## src/rtl/mod_lut_pkg.sv

```systemverilog
// mod_lut_pkg
// Shared definitions for the modular-multiple lookup table:
//   - FSM state encoding (EMPTY / FILL / READY)
//   - LUT_W: widest entry the modular-add helper supports
//   - mod_add(): (a + b) mod m for a, b < m, by one conditional subtraction
package mod_lut_pkg;

    localparam int LUT_W = 64;

    localparam logic [1:0] ST_EMPTY = 2'd0;
    localparam logic [1:0] ST_FILL  = 2'd1;
    localparam logic [1:0] ST_READY = 2'd2;

    // The sum carries one extra bit so a + b never wraps before the compare.
    // Callers zero-extend narrower operands; the result is < m, so it
    // truncates back to the caller's width without loss.
    function automatic logic [LUT_W-1:0] mod_add(
        input logic [LUT_W-1:0] a,
        input logic [LUT_W-1:0] b,
        input logic [LUT_W-1:0] m
    );
        logic [LUT_W:0] s;
        s = {1'b0, a} + {1'b0, b};
        if (s >= {1'b0, m})
            s = s - {1'b0, m};
        return s[LUT_W-1:0];
    endfunction

endpackage

```

## src/rtl/mod_lut_ram.sv

```systemverilog
// mod_lut_ram
// Table storage: one synchronous write port, NUM_CH registered read ports.
// Ports:
//   clk, rst_n        clock / async active-low reset (read registers only)
//   we, waddr, wdata  write port
//   re                per-channel read enable
//   raddr             channel c at [c*ADDR_W +: ADDR_W]
//   rdata             channel c at [c*DATA_W +: DATA_W]; holds when re[c]=0
module mod_lut_ram #(
    parameter int ADDR_W = 5,
    parameter int DATA_W = 49,
    parameter int NUM_CH = 2
)(
    input  logic                     clk,
    input  logic                     rst_n,
    input  logic                     we,
    input  logic [ADDR_W-1:0]        waddr,
    input  logic [DATA_W-1:0]        wdata,
    input  logic [NUM_CH-1:0]        re,
    input  logic [NUM_CH*ADDR_W-1:0] raddr,
    output logic [NUM_CH*DATA_W-1:0] rdata
);

    localparam int DEPTH = 1 << ADDR_W;

    // Contents are deliberately not reset; validity is tracked by the FSM.
    (* ram_style = "distributed" *) logic [DATA_W-1:0] mem [DEPTH];

    logic [NUM_CH-1:0][DATA_W-1:0] r_rdata;

    always_ff @(posedge clk) begin
        if (we)
            mem[waddr] <= wdata;
    end

    always_ff @(posedge clk or negedge rst_n) begin
        if (!rst_n) begin
            r_rdata <= '0;
        end else begin
            for (int c = 0; c < NUM_CH; c++) begin
                if (re[c])
                    r_rdata[c] <= mem[raddr[c*ADDR_W +: ADDR_W]];
            end
        end
    end

    assign rdata = r_rdata;

endmodule

```

## src/rtl/mod_const_lut.sv

```systemverilog
// mod_const_lut
// Builds and serves a table entry[i] = (i*W) mod MODULUS, i = 0..2^ADDR_W-1.
// The table is filled one entry per cycle with a running modular
// accumulator (acc += W, conditional subtract), so no multiplier is needed.
// Ports:
//   clk, rst_n   clock / async active-low reset
//   cfg_valid    weight offered;  cfg_ready: weight can be taken (not in FILL)
//   cfg_weight   weight W;        cfg_err: one-cycle pulse, W >= MODULUS
//   init_done    table valid
//   rd_en        per-channel read request (honoured only in READY)
//   rd_addr      channel c at [c*ADDR_W +: ADDR_W]
//   rd_data      channel c at [c*DATA_W +: DATA_W], one cycle after rd_en
//   rd_valid     per-channel read-data valid
module mod_const_lut
    import mod_lut_pkg::*;
#(
    parameter int                ADDR_W  = 5,
    parameter int                DATA_W  = 49,
    parameter int                NUM_CH  = 2,
    parameter logic [DATA_W-1:0] MODULUS = DATA_W'(64'd549824583172097)
)(
    input  logic                     clk,
    input  logic                     rst_n,
    input  logic                     cfg_valid,
    output logic                     cfg_ready,
    input  logic [DATA_W-1:0]        cfg_weight,
    output logic                     cfg_err,
    output logic                     init_done,
    input  logic [NUM_CH-1:0]        rd_en,
    input  logic [NUM_CH*ADDR_W-1:0] rd_addr,
    output logic [NUM_CH*DATA_W-1:0] rd_data,
    output logic [NUM_CH-1:0]        rd_valid
);

    localparam logic [ADDR_W-1:0] LAST_IDX = {ADDR_W{1'b1}};

    logic [1:0]        r_state;
    logic [DATA_W-1:0] r_w;
    logic [DATA_W-1:0] r_acc;
    logic [ADDR_W-1:0] r_idx;
    logic              r_init_done;
    logic              r_cfg_err;
    logic [NUM_CH-1:0] r_rd_valid;

    logic              w_accept;
    logic              w_w_ok;
    logic              w_we;
    logic [NUM_CH-1:0] w_re;
    logic [DATA_W-1:0] w_acc_nxt;

    assign cfg_ready = (r_state != ST_FILL);
    assign w_accept  = cfg_valid & cfg_ready;
    assign w_w_ok    = (cfg_weight < MODULUS);
    assign w_we      = (r_state == ST_FILL);
    // Reads are gated by the state before the edge, so a read on the same
    // edge that accepts a new weight still sees the old table.
    assign w_re      = rd_en & {NUM_CH{r_state == ST_READY}};

    // r_acc and r_w are both < MODULUS, so the helper's single conditional
    // subtraction fully reduces the sum.
    assign w_acc_nxt = DATA_W'(mod_add(LUT_W'(r_acc), LUT_W'(r_w), LUT_W'(MODULUS)));

    always_ff @(posedge clk or negedge rst_n) begin
        if (!rst_n) begin
            r_state     <= ST_EMPTY;
            r_w         <= '0;
            r_acc       <= '0;
            r_idx       <= '0;
            r_init_done <= 1'b0;
            r_cfg_err   <= 1'b0;
            r_rd_valid  <= '0;
        end else begin
            r_cfg_err  <= w_accept & ~w_w_ok;
            r_rd_valid <= w_re;
            case (r_state)
                ST_EMPTY, ST_READY: begin
                    if (w_accept && w_w_ok) begin
                        r_w         <= cfg_weight;
                        r_acc       <= '0;
                        r_idx       <= '0;
                        r_init_done <= 1'b0;
                        r_state     <= ST_FILL;
                    end
                end
                ST_FILL: begin
                    r_acc <= w_acc_nxt;
                    r_idx <= r_idx + ADDR_W'(1);
                    if (r_idx == LAST_IDX) begin
                        r_state     <= ST_READY;
                        r_init_done <= 1'b1;
                    end
                end
                default: r_state <= ST_EMPTY;
            endcase
        end
    end

    mod_lut_ram #(
        .ADDR_W (ADDR_W),
        .DATA_W (DATA_W),
        .NUM_CH (NUM_CH)
    ) u_ram (
        .clk   (clk),
        .rst_n (rst_n),
        .we    (w_we),
        .waddr (r_idx),
        .wdata (r_acc),
        .re    (w_re),
        .raddr (rd_addr),
        .rdata (rd_data)
    );

    assign init_done = r_init_done;
    assign cfg_err   = r_cfg_err;
    assign rd_valid  = r_rd_valid;

endmodule

```

## config.mk

```make
export PLATFORM = ihp-sg13g2
export DESIGN_NAME = mod_const_lut
export DESIGN_NICKNAME = d
export VERILOG_FILES = /design/src/rtl/mod_lut_pkg.sv /design/src/rtl/mod_lut_ram.sv /design/src/rtl/mod_const_lut.sv
export SDC_FILE = /design/constraint.sdc
export NUM_CORES = 2
export LEC_CHECK = 0
export BUFFER_PORTS_ARGS = -buffer_cell sg13g2_buf_2
export CORE_MARGIN = 24
export CORE_UTILIZATION = 46
export CTS_BUF_LIST = sg13g2_buf_8
export DETAILED_ROUTE_END_ITERATION = 7
export HOLD_SLACK_MARGIN = 0.03
export SLEW_MARGIN = 15
export SYNTH_ARGS = -nofsm -noshare
export SYNTH_HDL_FRONTEND = slang
export SYNTH_SLANG_ARGS = --single-unit
```

## constraint.sdc

```tcl
create_clock -name clk -period 6.9 [get_ports clk]
set_input_delay 0.345 -clock clk [delete_from_list [all_inputs] [get_ports clk]]
set_output_delay 0.345 -clock clk [all_outputs]
set_load 0.05 [all_outputs]
```

==> flow_metrics.tcl <==
set metrics [dict create \
    routed_wl_um 393000 \
    drv_cap 0 \
    track_usage_pct 11.1 \
    hold_violations 0 \
    post_cts_resize_count 0 \
    h-tree-depth 5 \
    violations "fanout limit" \
    cts.reportedPaths.clkPinSlew_ns 0.03 \
    wl_per_cell_um 44.4 \
    crit_start "r_w[10]" \
    grt_max_degree 17 \
    netlist_area_um2 174000 \
    fin_util_pct 51.6 \
    drive_above_1_share_pct 5.50 \
    finClkSkew_ns 0.0194 \
    viasPerCell 6.77 \
    cts_buffers 272 \
    cts-root-buf "buf_8" \
    drc_errors 0 \
    hold_ws_ns 0.184 \
    synth.ff_latch_count 1775 \
    firstDrtPassIters 5 \
    min_path_type "in -> reg" \
    numClockSinks 1775 \
    setup_tns_ns 0 \
    post-route-period-util_pct 64.7 \
    r2r_setup_slack_ns 2.43 \
    floorplan.die_area_um2 440000 \
    numPlacedInstances 8522 \
    leakagePower_nw 12600 \
    synth_flop_cell "dfrbpq_1" \
    io_buffers 166 \
    worstSetupStartpointType "register" \
    path_common_cell "a221oi_1" \
    cts_tree "built" \
    num_tap_cells 0 \
    drv_slew 0 \
    antenna_found_initial 3 \
    reg2reg_depth 22 \
    worstPathArrival_ns 4.87 \
    placed_area_um2 187000 \
    final_cell_count_no_fill 8851 \
    slowest_stage "a221oi_1" \
    die_h_um 663 \
    synth_cells 6697 \
    status "finished with violations" \
    power.density_nw_per_um2 195 \
    post-place-ws_ns 2.51 \
    drtIter0Drc 2898 \
    start_util_pct 46.2 \
    first_global_vias 64300 \
    setup_violations 0 \
    crit_type "reg -> reg" \
    grt_overflow 0 \
    final_area_um2 194000 \
    crit_end "r_acc[2]" \
    cp-end-kind "register" \
    timing.rr.end "r_acc[2]" \
    worst_pin_slew_ns 1.20 \
    num_io_pins 167 \
    gp_congestion 0.494 \
    ir_worst_vdd_uv 4020 \
    p_total_mw 37.9 \
    timing.rr.start "r_w[10]" \
    die-width_um 663 \
    place_hpwl_um 296000 \
    fmax_mhz 224 \
    drt-metal2-wl_um 200000 \
    path_max_fanout 8 \
    yosysUniqueCellTypes 42 \
    core_area_um2 377000 \
    cpPeakStageDelay_ns 0.31 \
    max-slew-margin-rel_pct 52.2 \
    final_antenna_net_count 0 \
    rsz0062_at_grt "false" \
    seq_area_frac_synth_pct 49.9 \
    dr_wl_metal3_um 187000 \
    grt_pass1_wl_um 562000 \
    rows 162 \
    ys_warn_count 1 \
    insertion_delay_ns 0.54 \
    crit_chain "buf_1, xnor2_1, nor4_2, a221oi_1, nand2_2, a221oi_1, or3_2, a221oi_1, nor4_2, xor2_1, nand3b_1, nor3_1, a21o_2, a21oi_2, a221oi_1, or2_2, buf_1, a22oi_1, a21oi_2, xor2_1, or3_1, nand3_1" \
    cp.required_ns 7.30 \
    nNetsFinal 8911 \
    clock_path_buffers 4 \
    wl_metal4_um 5940 \
    setup_ws_ns 2.43 \
    num_vias 59900 \
    final.min_clock_period_ns 4.47 \
    drv_fanout 2 \
    syn_area_per_cell_um2 26.0 \
    syn2layout_area_growth_pct 11.6 \
]
[repair_timing]
action | 4_1_cts | 5_1_grt
setup buffers | 0 | 0
endpoints found under the hold margin | 50 | 0
hold buffers | 51 | 0
[cells in the final DEF (no fill, tap or decap), drive strengths merged]
cell type | Yosys | routed
a21o | 36 | 36
a21oi | 175 | 175
a221oi | 29 | 29
a22oi | 15 | 15
and2 | 41 | 41
and3 | 13 | 13
and4 | 4 | 4
antennanp | 0 | 1
buf | 878 | 1411
dfrbpq | 1775 | 1775
dlygate4sd3 | 0 | 51
inv | 44 | 46
mux2 | 1594 | 1594
mux4 | 977 | 977
nand2 | 244 | 244
nand2b | 25 | 25
nand3 | 72 | 72
nand3b | 12 | 12
nand4 | 14 | 14
nor2 | 115 | 115
nor2b | 118 | 118
nor3 | 29 | 29
nor4 | 30 | 30
o21ai | 260 | 260
or2 | 36 | 36
or3 | 14 | 14
or4 | 6 | 6
tiehi | 1 | 1568
xnor2 | 86 | 86
xor2 | 54 | 54
[cell usage after synthesis (2+ instances only)]
master / number / area [µm²]
dfrbpq_1: 1775 / 87000
mux2_1: 1594 / 28900
mux4_1: 977 / 37200
buf_1: 764 / 5540
o21ai_1: 260 / 2360
nand2_1: 243 / 1760
a21oi_1: 170 / 1540
nor2b_1: 117 / 1060
nor2_1: 110 / 798
xnor2_1: 86 / 1250
nand3_1: 72 / 653
buf_2: 64 / 581
xor2_1: 54 / 784
inv_1: 44 / 240
and2_1: 41 / 372
buf_4: 36 / 523
a21o_1: 35 / 445
or2_1: 35 / 318
a221oi_1: 29 / 421
nor3_1: 25 / 227
nand2b_1: 23 / 209
nor4_1: 21 / 229
a22oi_1: 15 / 163
nand4_1: 14 / 152
and3_1: 13 / 165
or3_1: 13 / 165
buf_8: 12 / 283
nand3b_1: 12 / 152
nor4_2: 9 / 196
or4_1: 6 / 87.1
a21oi_2: 5 / 72.6
nor2_2: 5 / 54.4
and4_1: 4 / 58.1
nor3_2: 4 / 65.3
buf_16: 2 / 90.7
nand2b_2: 2 / 29.0
[metal layers]
layer / part of all wire [%] / global-route usage, % / up-vias
Metal5: 0.018 / 0 / -
Metal4: 1.5 / 0.105 / 7
Metal3: 47 / 19.3 / 806
Metal2: 51 / 25.6 / 28800
Metal1: - / - / 30300
[state kept, by name (all words and copies together), names as in the netlist, 2 cells and up]
name / cells
u_ram.rdata: 98
rd_valid: 2
r_state: 2
u_ram.mem: 1568
r_acc: 49
r_w: 49
r_idx: 5
[power breakdown]
group          switching [mW]  internal [mW]
Clock                    2.67           2.94
Sequential               2.03           19.1
Combinational            5.24           5.87
[cells by family after synthesis]
kind of cell	after synthesis	share of synthesized area, %
multiplexers	2571	38.0
other	1	0.00417
flip-flops	1775	49.9
AO/OA/AOI/OAI	515	2.88
buffers and inverters	922	4.17
XOR/XNOR	140	1.17
AND/OR/NAND/NOR	773	3.91
[final cells by class]
type / count / area [µm²]
tie: 1568 / 11400
antenna: 1 / 5.44
fill: 19600 / 182000
timing repair buffer: 1187 / 9410
multi-input combinational: 3999 / 80000
clock buffer: 275 / 6490
inverter: 44 / 240
sequential: 1775 / 87000
clock inverter: 2 / 12.7
[worst max-delay path, delay by kind of cell (launching register included)]
family,cells,cell delay (ns)
compound gates,8,1.52
xor+xnor,3,0.57
buf+inv,2,0.43
simple gates,9,1.58
flops,1,0.23
[worst min path at each step]
stage / slack (ns) / start / depth (start not counted) / to
floorplan: 0.27 / u_ram.mem[4][16] / 2 / u_ram.mem[4][16]
global placement: 0.27 / u_ram.rdata[74] / 2 / u_ram.rdata[74]
detailed placement: 0.28 / u_ram.rdata[28] / 2 / u_ram.rdata[28]
CTS: 0.06 / rd_addr[9] / 3 / u_ram.rdata[80]
global route: 0.04 / rd_addr[9] / 3 / u_ram.rdata[80]
finish: 0.18 / rd_addr[9] / 3 / u_ram.rdata[80]
No activity file was read; power rests on OpenSTA's default activity.
